==> src/rtl/pipeline_pkg.sv <==
// Constants shared by the fetch and decode stages of the pipeline.
package pipeline_pkg;
    localparam int          INSTR_W   = 32;
    localparam logic [31:0] NOP_INSTR = 32'hE320F000;
    localparam logic [31:0] PC_STEP   = 32'd4;
endpackage

==> src/rtl/fetch_hold_buffer.sv <==
// Captures the RAM read word on the first stalled edge so it survives the stall,
// and selects what the fetch stage presents to decode.
module fetch_hold_buffer
    import pipeline_pkg::*;
(
    input  logic               clk,
    input  logic               rst_n,
    input  logic               stall,
    input  logic               resp_valid,
    input  logic [INSTR_W-1:0] rddata,
    output logic [INSTR_W-1:0] instr_out
);
    logic [INSTR_W-1:0] hold_instr;
    logic               hold_valid;

    always_ff @(posedge clk or negedge rst_n) begin
        if (!rst_n) begin
            hold_instr <= NOP_INSTR;
            hold_valid <= 1'b0;
        end else if (stall) begin
            // Only the first stalled edge sees the word for the presented PC.
            if (!hold_valid) begin
                hold_instr <= rddata;
                hold_valid <= 1'b1;
            end
        end else begin
            hold_valid <= 1'b0;
        end
    end

    assign instr_out = !resp_valid ? NOP_INSTR :
                       hold_valid  ? hold_instr : rddata;
endmodule

==> src/rtl/fetch_unit.sv <==
// Instruction fetch: owns the PC and branch tag, issues reads to a 1-cycle
// synchronous instruction memory and presents tagged instructions to decode.
module fetch_unit
    import pipeline_pkg::*;
#(
    parameter logic [31:0] RESET_PC = 32'h0000_0000,
    parameter int          IMEM_AW  = 11
) (
    input  logic               clk,
    input  logic               rst_n,
    input  logic               sel_stall,
    input  logic               sel_branch,
    input  logic [31:0]        branch_target,
    output logic [IMEM_AW-1:0] imem_addr,
    output logic               imem_rden,
    input  logic [INSTR_W-1:0] imem_rddata,
    output logic [INSTR_W-1:0] instr_out,
    output logic               branch_out,
    output logic [31:0]        pc_out,
    output logic               branch_ref
);
    logic [31:0] pc_reg, resp_pc, target_aligned;
    logic        tag, resp_tag, resp_valid;

    assign target_aligned = branch_target & ~32'h3;

    // A redirect overrides the stall so the tag flips in the branch cycle.
    always_ff @(posedge clk or negedge rst_n) begin
        if (!rst_n) begin
            pc_reg <= RESET_PC;
            tag    <= 1'b0;
        end else if (sel_branch) begin
            pc_reg <= target_aligned;
            tag    <= ~tag;
        end else if (!sel_stall) begin
            pc_reg <= pc_reg + PC_STEP;
        end
    end

    always_ff @(posedge clk or negedge rst_n) begin
        if (!rst_n) begin
            resp_pc    <= RESET_PC;
            resp_tag   <= 1'b0;
            resp_valid <= 1'b0;
        end else if (!sel_stall) begin
            resp_pc    <= pc_reg;
            resp_tag   <= tag;
            resp_valid <= 1'b1;
        end
    end

    assign imem_addr  = pc_reg[IMEM_AW+1:2];
    assign imem_rden  = rst_n;
    assign branch_out = resp_tag;
    assign pc_out     = resp_pc;
    assign branch_ref = tag;

    fetch_hold_buffer u_hold (
        .clk        (clk),
        .rst_n      (rst_n),
        .stall      (sel_stall),
        .resp_valid (resp_valid),
        .rddata     (imem_rddata),
        .instr_out  (instr_out)
    );
endmodule

==> config.mk <==
export PLATFORM = asap7
export DESIGN_NAME = fetch_unit
export DESIGN_NICKNAME = d
export VERILOG_FILES = /design/src/rtl/pipeline_pkg.sv /design/src/rtl/fetch_hold_buffer.sv /design/src/rtl/fetch_unit.sv
export SDC_FILE = /design/constraint.sdc
export NUM_CORES = 1
export LEC_CHECK = 0
export BUFFER_PORTS_ARGS = -buffer_cell BUFx4_ASAP7_75t_R
export CORE_UTILIZATION = 23
export CORNER = TC
export DETAILED_ROUTE_END_ITERATION = 8
export PLACE_DENSITY = 0.51
export SLEW_MARGIN = 5
export SYNTH_ARGS = -nofsm -noshare
export SYNTH_HDL_FRONTEND = slang
export SYNTH_SLANG_ARGS = --single-unit
==> constraint.sdc <==
# times in ps, capacitances in fF
create_clock -name clk -period 275 [get_ports clk]
set_input_delay 27.5 -clock clk [delete_from_list [all_inputs] [get_ports clk]]
set_output_delay 27.5 -clock clk [all_outputs]
set_load 1 [all_outputs]
==> asap7_excerpts/config.mk <==
# From asap7/config.mk (excerpt)
# The design's config.mk overrides what is set with ?=.
export DONT_USE_CELLS          = *x1p*_ASAP7* *xp*_ASAP7*
export DONT_USE_CELLS          += SDF* ICG*
export PLACE_DENSITY ?= 0.60
export MIN_ROUTING_LAYER       ?= M2
export MIN_CLK_ROUTING_LAYER   ?= M4
export MAX_ROUTING_LAYER       ?= M7
==> asap7_excerpts/tech.lef <==
# From asap7/lef/asap7_tech_1x_201209.lef (excerpt)
LAYER M1
  TYPE ROUTING ;
  DIRECTION VERTICAL ;
  PITCH 0.036 ;
  WIDTH 0.018 ;
END M1
LAYER M2
  TYPE ROUTING ;
  DIRECTION HORIZONTAL ;
  WIDTH 0.018 ;
  PITCH 0.045 0.036 ;
END M2
LAYER M3
  TYPE ROUTING ;
  DIRECTION VERTICAL ;
  PITCH 0.036 ;
  WIDTH 0.018 ;
END M3
LAYER M4
  TYPE ROUTING ;
  DIRECTION HORIZONTAL ;
  PITCH 0.048 ;
  WIDTH 0.024 ;
END M4
LAYER M5
  TYPE ROUTING ;
  DIRECTION VERTICAL ;
  PITCH 0.048 ;
  WIDTH 0.024 ;
END M5
LAYER M6
  TYPE ROUTING ;
  DIRECTION HORIZONTAL ;
  PITCH 0.064 ;
  WIDTH 0.032 ;
END M6
LAYER M7
  TYPE ROUTING ;
  DIRECTION VERTICAL ;
  PITCH 0.064 ;
  WIDTH 0.032 ;
  TYPE ROUTING ;
  DIRECTION VERTICAL ;
END M7
# From asap7/lef/asap7sc7p5t_28_R_1x_220121a.lef (excerpt)
SITE asap7sc7p5t
  CLASS CORE ;
  SIZE 0.054 BY 0.270 ;
END asap7sc7p5t
==> asap7_excerpts/setRC.tcl <==
# From asap7/setRC.tcl (excerpt)
# Resistance in kohm and capacitance in fF, per um of wire. Final timing uses extracted values instead.
set_layer_rc -layer M2 -resistance 4.62311E-02 -capacitance 1.84542E-01
set_layer_rc -layer M3 -resistance 3.63251E-02 -capacitance 1.53955E-01
set_layer_rc -layer M4 -resistance 2.03083E-02 -capacitance 1.89434E-01
set_layer_rc -layer M5 -resistance 1.93005E-02 -capacitance 1.71593E-01
set_layer_rc -layer M6 -resistance 1.18619E-02 -capacitance 1.76146E-01
set_layer_rc -layer M7 -resistance 1.25311E-02 -capacitance 1.47030E-01
set_wire_rc -signal -resistance 3.23151E-02 -capacitance 1.73323E-01
set_wire_rc -clock -resistance 5.13971E-02 -capacitance 1.44549E-01
==> asap7_excerpts/cells.lib <==
/* An excerpt, not the whole library; the values are those that the flow read. It holds, for a
   selection of cell families, the type with the most total area after synthesis. It also covers
   part of the worst setup path after layout. Some of that path's arcs have their delay table, with
   only the index points near the path's slews and loads. Of an arc's conditions, only those that
   set its delay on the path are kept. Units and nominal conditions, the same in each file, are
   given once. Everything else is left out. */
/* asap7/lib/NLDM/asap7sc7p5t_INVBUF_RVT_TT_nldm_220122.lib.gz */
library (asap7sc7p5t_INVBUF_RVT_TT_nldm_211120) {
  delay_model : table_lookup;
  capacitive_load_unit (1,ff);
  leakage_power_unit : "1pW";
  time_unit : "1ps";
  voltage_unit : "1V";
  nom_temperature : 25;
  nom_voltage : 0.7;
  operating_conditions (PVT_0P7V_25C) {
    process : 1;
    temperature : 25;
    voltage : 0.7;
  }
  lu_table_template (delay_template_7x7_x1) {
    variable_1 : input_net_transition;
    variable_2 : total_output_net_capacitance;
  }
  cell (BUFx12f_ASAP7_75t_R) {
    area : 0.26244;
    pin (Y) {
      direction : output;
      function : "A";
      timing () {
        related_pin : "A";
        timing_sense : positive_unate;
        timing_type : combinational;
        cell_fall (delay_template_7x7_x1) {
          index_1 ("20, 40");
          index_2 ("11.52, 23.04");
          values ( \
            "23.9807, 27.9103", \
            "30.0249, 34.0631" \
          );
        }
      }
    }
    pin (A) {
      direction : input;
      capacitance : 2.34288;
      rise_capacitance : 2.34288;
      fall_capacitance : 2.34141;
    }
  }
  cell (BUFx6f_ASAP7_75t_R) {
    area : 0.1458;
    pin (Y) {
      direction : output;
      function : "A";
      timing () {
        related_pin : "A";
        timing_sense : positive_unate;
        timing_type : combinational;
        cell_fall (delay_template_7x7_x1) {
          index_1 ("20, 40");
          index_2 ("11.52, 23.04");
          values ( \
            "27.2467, 33.9522", \
            "33.501, 40.2615" \
          );
        }
      }
    }
    pin (A) {
      direction : input;
      capacitance : 1.20287;
      rise_capacitance : 1.20169;
      fall_capacitance : 1.20287;
    }
  }
}
/* asap7/lib/NLDM/asap7sc7p5t_OA_RVT_TT_nldm_211120.lib.gz */
library (asap7sc7p5t_OA_RVT_TT_nldm_211120) {
  lu_table_template (delay_template_7x7_x1) {
    variable_1 : input_net_transition;
    variable_2 : total_output_net_capacitance;
  }
  cell (OA21x2_ASAP7_75t_R) {
    area : 0.10206;
    leakage_power () {
      value : 177.822;
    }
    pin (Y) {
      direction : output;
      function : "(A1 * B) + (A2 * B)";
      timing () {
        related_pin : "B";
        timing_sense : positive_unate;
        timing_type : combinational;
        when : "(A1 * !A2)";
        cell_rise (delay_template_7x7_x1) {
          index_1 ("10, 20, 40");
          index_2 ("1.44, 2.88");
          values ( \
            "22.9436, 26.6196", \
            "25.2324, 28.9025", \
            "29.2952, 33.0099" \
          );
        }
      }
    }
    pin (A1) {
      direction : input;
      capacitance : 0.554684;
      rise_capacitance : 0.547145;
      fall_capacitance : 0.554684;
    }
    pin (A2) {
      direction : input;
      capacitance : 0.584891;
      rise_capacitance : 0.583924;
      fall_capacitance : 0.584891;
    }
    pin (B) {
      direction : input;
      capacitance : 0.572654;
      rise_capacitance : 0.572654;
      fall_capacitance : 0.565111;
    }
  }
}
/* asap7/lib/NLDM/asap7sc7p5t_SEQ_RVT_TT_nldm_220123.lib */
library (asap7sc7p5t_SEQ_RVT_TT_nldm_220123) {
  lu_table_template (delay_template_7x7) {
    variable_1 : input_net_transition;
    variable_2 : total_output_net_capacitance;
  }
  cell (DFFASRHQNx1_ASAP7_75t_R) {
    area : 0.37908;
    leakage_power () {
      value : 288.555;
    }
    pin (QN) {
      direction : output;
      function : "IQN";
      timing () {
        related_pin : "CLK";
        timing_sense : non_unate;
        timing_type : rising_edge;
        cell_fall (delay_template_7x7) {
          index_1 ("20, 40");
          index_2 ("0.72, 1.44");
          values ( \
            "57.3852, 63.2169", \
            "63.0432, 68.8819" \
          );
        }
      }
    }
    pin (CLK) {
      direction : input;
      capacitance : 0.462899;
      rise_capacitance : 0.462899;
      fall_capacitance : 0.461096;
    }
    pin (D) {
      direction : input;
      capacitance : 0.561679;
      rise_capacitance : 0.561679;
      fall_capacitance : 0.558755;
    }
    pin (RESETN) {
      direction : input;
      capacitance : 0.73979;
      rise_capacitance : 0.73979;
      fall_capacitance : 0.737324;
    }
    pin (SETN) {
      direction : input;
      capacitance : 1.07945;
      rise_capacitance : 1.07724;
      fall_capacitance : 1.07945;
    }
    ff (IQN,IQNN) {
      clear : "!SETN";
      clocked_on : "CLK";
      next_state : "!D";
      preset : "!RESETN";
    }
  }
}
/* asap7/lib/NLDM/asap7sc7p5t_SIMPLE_RVT_TT_nldm_211120.lib.gz */
library (asap7sc7p5t_SIMPLE_RVT_TT_nldm_211120) {
  lu_table_template (delay_template_7x7_x1) {
    variable_1 : input_net_transition;
    variable_2 : total_output_net_capacitance;
  }
  cell (NAND2x2_ASAP7_75t_R) {
    area : 0.1458;
    pin (Y) {
      direction : output;
      function : "(!A) + (!B)";
      timing () {
        related_pin : "A";
        timing_sense : negative_unate;
        timing_type : combinational;
        cell_rise (delay_template_7x7_x1) {
          index_1 ("10, 20, 40");
          index_2 ("1.44, 2.88");
          values ( \
            "12.0015, 14.9962", \
            "15.6461, 18.69", \
            "21.1904, 25.2834" \
          );
        }
      }
    }
    pin (A) {
      direction : input;
      capacitance : 1.92205;
      rise_capacitance : 1.92205;
      fall_capacitance : 1.84754;
    }
    pin (B) {
      direction : input;
      capacitance : 2.03952;
      rise_capacitance : 2.03814;
      fall_capacitance : 2.03952;
    }
  }
  cell (NOR2x1_ASAP7_75t_R) {
    area : 0.08748;
    leakage_power () {
      value : 82.0628;
    }
    pin (Y) {
      direction : output;
      function : "(!A * !B)";
      timing () {
        related_pin : "B";
        timing_sense : negative_unate;
        timing_type : combinational;
        cell_fall (delay_template_7x7_x1) {
          index_1 ("5, 10, 20");
          index_2 ("0.72, 1.44, 2.88");
          values ( \
            "7.43746, 9.9339, 14.7059", \
            "9.06089, 11.5417, 16.4448", \
            "11.6821, 14.8341, 19.867" \
          );
        }
      }
    }
    pin (A) {
      direction : input;
      capacitance : 1.00136;
      rise_capacitance : 0.963743;
      fall_capacitance : 1.00136;
    }
    pin (B) {
      direction : input;
      capacitance : 1.01718;
      rise_capacitance : 1.01718;
      fall_capacitance : 1.01471;
    }
  }
}
Yosys cells after proc, flatten, opt, wreduce, memory -nomap -nowiden. Index checks and enable logic that the tools add are counted.

Output and inout bits: 78. Register bits: 100. Word-level logic and storage cells: 15. Input bits: 68.

Add/subtract/negate cells: 1. Multiplexer cells: 5. Bitwise gates (word level): 1. Eq/ne operators: 1.

Operators by type and width (number): $mux 32 (4); $add 32x3->32 const B (1); $ne 2x1->1 const B (1); $mux 1 (1); $not 1->1 (1).

Logic depth before layout (Yosys ltp).
Depth after elaboration: 3. Gate-level depth with buffers: 6. Depth with buffers taken out: 4.

Cells and area by module. A second synthesis with hierarchy kept.

Cell total of the unflattened synthesis: 539. Area total of the unflattened synthesis: 76.705 um^2.

By module, submodules not included: fetch_unit (cells each 346, area an instance 48.639 um^2, times used 1); fetch_hold_buffer (cells each 193, area an instance 28.066 um^2, times used 1).

Worst setup path before layout. OpenSTA, ideal clock, no wires.

Kind: register to register. From: reg pc_reg[23]. To: reg pc_reg[25]. Arrival time: 255.3 ps. Stages on the path, launching flop included: 5. Path slack: -8.0 ps. Library setup time: 27.7 ps. Buffers on the path: 0. Path through: DFFASRHQNx1 > OR5x1 > OR4x1 > OR5x1 > AOI221x1.

Cells in the longest elaborated chain, start to end: 3.

Ends and longest elaborated chain: start, declared (line fetch_unit.sv:22) `logic [31:0] pc_reg, resp_pc, target_aligned;`; start signal, assigned (line fetch_unit.sv:33) `pc_reg <= target_aligned;`; start signal, assigned (line fetch_unit.sv:36) `pc_reg <= pc_reg + PC_STEP;`; $add 32x3->32 (line fetch_unit.sv:36); $mux 32 (line fetch_unit.sv:35) `end else if (!sel_stall) begin`; $mux 32 (line fetch_unit.sv:32) `end else if (sel_branch) begin`.

No other way between the ends. The select of a mux whose other input is x is not followed. A chain may end at the register's enable or synchronous reset.

Worst setup path after layout.
From: reg u_hold.hold_valid. To: out instr_out[17].

Cells in the longest elaborated chain, start to end: 2.

Ends and longest elaborated chain: start, declared (line fetch_hold_buffer.sv:14) `logic hold_valid;`; start signal, assigned (line fetch_hold_buffer.sv:19) `hold_valid <= 1'b0;`; start signal, assigned (line fetch_hold_buffer.sv:24) `hold_valid <= 1'b1;`; start signal, assigned (line fetch_hold_buffer.sv:27) `hold_valid <= 1'b0;`; $mux 32 (line fetch_hold_buffer.sv:32) `hold_valid ? hold_instr : rddata;`; $mux 32 (line fetch_hold_buffer.sv:31) `assign instr_out = !resp_valid ? NOP_INSTR :`; end, declared (line fetch_unit.sv:17) `output logic [INSTR_W-1:0] instr_out,`.

No other way between the ends.

The excerpt's cells in the synthesized netlist.
Instances and area: DFFASRHQNx1 (number 96, area of all instances 36.392 um^2); NOR2x1 (number 76, area of all instances 6.648 um^2); OA21x2 (number 55, area of all instances 5.613 um^2); BUFx6f (number 2, area of all instances 0.292 um^2); types not in the excerpt (33) (number 365, area of all instances 33.592 um^2); all cells (number 594, area of all instances 82.537 um^2).

Cell delays on the worst setup path of the routed design. Loads are pin plus wire capacitance. Wire resistance can move a delay away from a plain table lookup.

Kind: register to output. Clock arrival at the launching flip-flop: 66.4 ps.

Arc by arc: DFFASRHQNx1 (timing arc CLK -> QN, edges rise -> fall, wire delay to the input 0.0 ps, input slew 28.9 ps, fanout 1, load 1.23 fF, arc delay 64.0 ps); BUFx6f (timing arc A -> Y, edges fall -> fall, wire delay to the input 0.1 ps, input slew 25.6 ps, fanout 7, load 14.89 fF, arc delay 29.3 ps); BUFx12f (timing arc A -> Y, edges fall -> fall, wire delay to the input 3.0 ps, input slew 25.7 ps, fanout 8, load 15.58 fF, arc delay 26.0 ps); NAND2x2 (timing arc A -> Y, edges fall -> rise, wire delay to the input 2.7 ps, input slew 18.3 ps, fanout 1, load 0.66 fF, arc delay 13.4 ps); OA21x2 (timing arc B -> Y, edges rise -> rise, wire delay to the input 0.1 ps, input slew 12.1 ps, fanout 1, load 1.23 fF, arc delay 22.8 ps); NOR2x1 (timing arc B -> Y, edges rise -> fall, wire delay to the input 0.1 ps, input slew 11.4 ps, fanout 1, load 1.53 fF, arc delay 12.2 ps); BUFx4f (timing arc A -> Y, edges fall -> fall, wire delay to the input 0.2 ps, input slew 20.9 ps, fanout 1, load 1.16 fF, arc delay 21.4 ps).

Arrival time: 261.9 ps. Data required time: 247.5 ps. Path slack: -14.4 ps.

==> flow_summary.rst <==
.. list-table::
   :header-rows: 1

   * - Metric
     - Value
   * - Core Rows
     - approximately 70
   * - Type of the worst setup path
     - flip-flop to output pin
   * - GPL Wtd Cong
     - 0.537
   * - Max-Cap Viols
     - 0
   * - Netlist cell types
     - 37
   * - Mean number of vias per cell
     - 6.18
   * - Slew at the pin closest to its max-slew limit
     - 111 ps
   * - Total clock buffers created by CTS
     - 9
   * - Effective utilization at floorplan
     - 23.4%
   * - Sequential cell fraction of total power
     - 40.8%
   * - CTS Root Cell
     - BUFx4
   * - Logic pwr share
     - 35.6%
   * - Max Buffers Root-to-Sink
     - 2
   * - Peak fanout along the critical path
     - 8
   * - Remaining design rule violation count
     - 0
   * - Run status
     - finished with violations
   * - CP peak stage delay
     - 64 ps
   * - Class of the tightest hold or removal check
     - input pin to flip-flop
   * - TritonCTS clock tree
     - built
   * - Critical-path cell with the highest stage delay
     - DFFASRHQNx1
   * - Final period utilization
     - 105%
   * - Slew margin rel.
     - about two thirds
   * - Number of global-route vias before repair
     - 6293
   * - Maximum number of pins on one net before global-route repair
     - 65
   * - Sum of net half-perimeters after detailed placement
     - 1.55 mm
   * - Setup repair after global routing missed its margin
     - true
   * - Worst slack after detailed placement
     - a little under 9 ps
   * - Worst path required time
     - 248 ps
   * - Hold violation total from the final report
     - 0
   * - Leading cell type in the layout, fill and taps excluded
     - BUFx4
   * - Placed Instance Area
     - approximately 110 um^2
   * - Critical path buffers and inverters
     - 3
   * - Count of buffers from port buffering
     - 141
   * - Drt initial violations
     - around 140
   * - Number of pins with negative max-slew slack in the final report
     - 0
   * - Diodes inserted
     - 0
   * - Post-route cell area
     - 119 um^2
   * - Fraction of layout cells with a size suffix above 1
     - 47.6%
   * - Die area
     - about 440 um^2
   * - Synth async-reset ratio
     - 100%
   * - Chain of cells forming the critical path
     - BUFx6f > BUFx12f > NAND2x2 > OA21x2 > NOR2x1 > BUFx4f
   * - Number of vias after detailed routing
     - 6782
   * - Max VDD drop
     - roughly 1.8 mV
   * - Average wire per standard cell
     - 2.06 um
   * - Internal power component
     - between 700 and 800 uW
   * - Clock network fraction of total power
     - around a quarter
   * - Total global-route track usage
     - 6.29%
   * - Final period demand of the worst path
     - 289 ps
   * - Total detailed-routing wirelength
     - 2.26 mm
   * - Worst setup SP type
     - flip-flop
   * - Total number of yosys warnings
     - 1
   * - Cell Count Post-Placement
     - 961
   * - Fraction of the yosys area taken by sequential cells
     - 44.1%
   * - Violations in the final reports
     - negative setup slack
   * - Fill count
     - roughly 1700
   * - First-pass GRT wire length
     - 3.45 mm
   * - Power Density
     - slightly below 9000 mW/mm^2
   * - Worst-case setup margin in the final layout
     - -14.4 ps
   * - Element type at the critical path end
     - output pin
   * - Mapped Avg Cell Area
     - between 0.1 and 0.15 um^2
   * - Power consumption
     - 1.05 mW
   * - Number of top-level pins
     - between 100 and 150
   * - Final total negative setup slack
     - -369 ps
   * - Net count, final
     - 1023
   * - Post-Route Skew
     - 5.23 ps
   * - Height of the die
     - around 21 um
   * - Area added between synthesis and finish
     - 44.2%
   * - Number of levels the H-tree was split into
     - 3
   * - Summed instance area of the synthesized netlist
     - ~83 um^2
   * - Final instance count without filler cells
     - 1098
   * - Number of flip-flops in the largest register
     - 32
   * - Core Footprint
     - 352 um^2
   * - Most frequent cells in the layout
     - 118 x BUFx4, 112 x BUFx2, 96 x DFFASRHQNx1, 96 x TIEHIx1, 76 x NOR2x1
   * - Switching power
     - 349 uW
   * - Crit path arrival time
     - around 260 ps
   * - Overflow left after global routing
     - 0
   * - Clock sinks
     - 96
   * - Width of the die
     - 20.9 um
   * - Family of cells with the greatest summed delay on the critical path
     - buffers and inverters
   * - Post-synthesis instance total
     - between 500 and 600
   * - CTS clock-pin slew for the worst setup and hold paths
     - between 20 and 30 ps
   * - Antenna-violating nets left
     - 0
   * - Fraction of power spent switching nets
     - 33.2%
   * - Count of final setup violators
     - 32
   * - Dominant register cell in the synthesized netlist
     - DFFASRHQNx1
   * - Clock network latency to the later pin of the worst-skew pair
     - 69 ps
   * - Standby leakage power
     - 85.7 nW
   * - Synth Register Bits
     - 96
   * - Drt first pass iters
     - 4
   * - Timing-limited maximum frequency
     - 3.46 GHz
## power groups by stage
stage	logic (mW)	clock network [mW]	registers, mW
6_report	0.375	0.248	0.430
5_1_grt	0.396	0.270	0.434
4_1_cts	0.375	0.257	0.430
3_5_place_dp	0.335	0	0.441
3_3_place_gp	0.334	0	0.441
2_1_floorplan	0.195	0	0.442
## what timing repair did
action / CTS / global route
hold endpoints to repair: 89 / 8
gates cloned: 5 / 0
pin swaps: 14 / 13
resized for setup: 61 / 11
setup endpoints to repair: 32 / 35
hold buffers: 104 / 8
setup buffers: 3 / 1
## cell families after synthesis
logic type	count (synthesis)	synth area share [%]
buffers and inverters	115	8.30
DFF	96	44.1
xor gates and xnor gates	5	0.972
AOI/OAI and AO/OA	147	21.1
and+or+nand+nor	229	25.5
other	2	0.106
## tightest hold or removal path, cell delays in order
cell	delay [ps]
BUFx2	15
BUFx4	26
AO21x1	21
## per-layer routing
layer	part of all wire, %	global-route usage, %	wire, um
M2	42	15.0	946
M3	47	12.4	1060
M4	8.5	1.97	193
M5	2.5	1.33	56
M6	0	0	0
M7	0	0	0
## metrics by stage
stage               hold WS (ps)  util, %
floorplan                  0.832        -
global placement            50.5     30.0
detailed placement          50.3     30.0
CTS                        0.206     33.4
global route               0.407     33.8
finish                      5.04     33.8
## cell usage after synthesis (12+ instances only)
cell type,number,area (um^2)
OR3x1,24,2.10
INVx1,60,2.62
OR4x1,14,1.43
OA21x2,55,5.61
DFFASRHQNx1,96,36.4
AO21x1,47,4.11
BUFx2,50,3.65
AO31x2,13,3.03
AND2x2,26,2.27
NOR2x1,76,6.65
NAND2x1,58,5.07
OAI21x1,12,1.40
## cell type report
type / instances / area, um^2 / area share (%)
clock buffer: 11 / 1.27 / 1.07
clock inverter: 5 / 0.671 / 0.563
inverter: 60 / 2.62 / 2.20
multi-input combinational: 381 / 40.3 / 33.8
sequential: 96 / 36.4 / 30.6
tap: 138 / 4.02 / 3.38
tie: 98 / 4.29 / 3.60
timing repair buffer: 309 / 29.5 / 24.8
## path summary, 6_finish.rpt
kind                                              from                                 to  slack, ps  cells past startpoint
setup / recovery           u_hold.hold_valid$_DFF_PN0_                      instr_out[17]        -14                      6
hold reg to reg                 pc_out[19]$_DFFE_PN0N_             pc_out[19]$_DFFE_PN0N_         69                      2
hold / removal                          imem_rddata[8]   u_hold.hold_instr[8]$_DFFE_PN0P_          5                      3
setup reg to reg                pc_reg[13]$_DFFE_PN0P_             pc_reg[31]$_DFFE_PN0P_          7                      5
max in group asynchronous                        rst_n              pc_out[2]$_DFFE_PN0N_        179                      5
min in group asynchronous                        rst_n  u_hold.hold_instr[13]$_DFFE_PN1P_         17                      4
No activity file was read; power rests on OpenSTA's default activity.
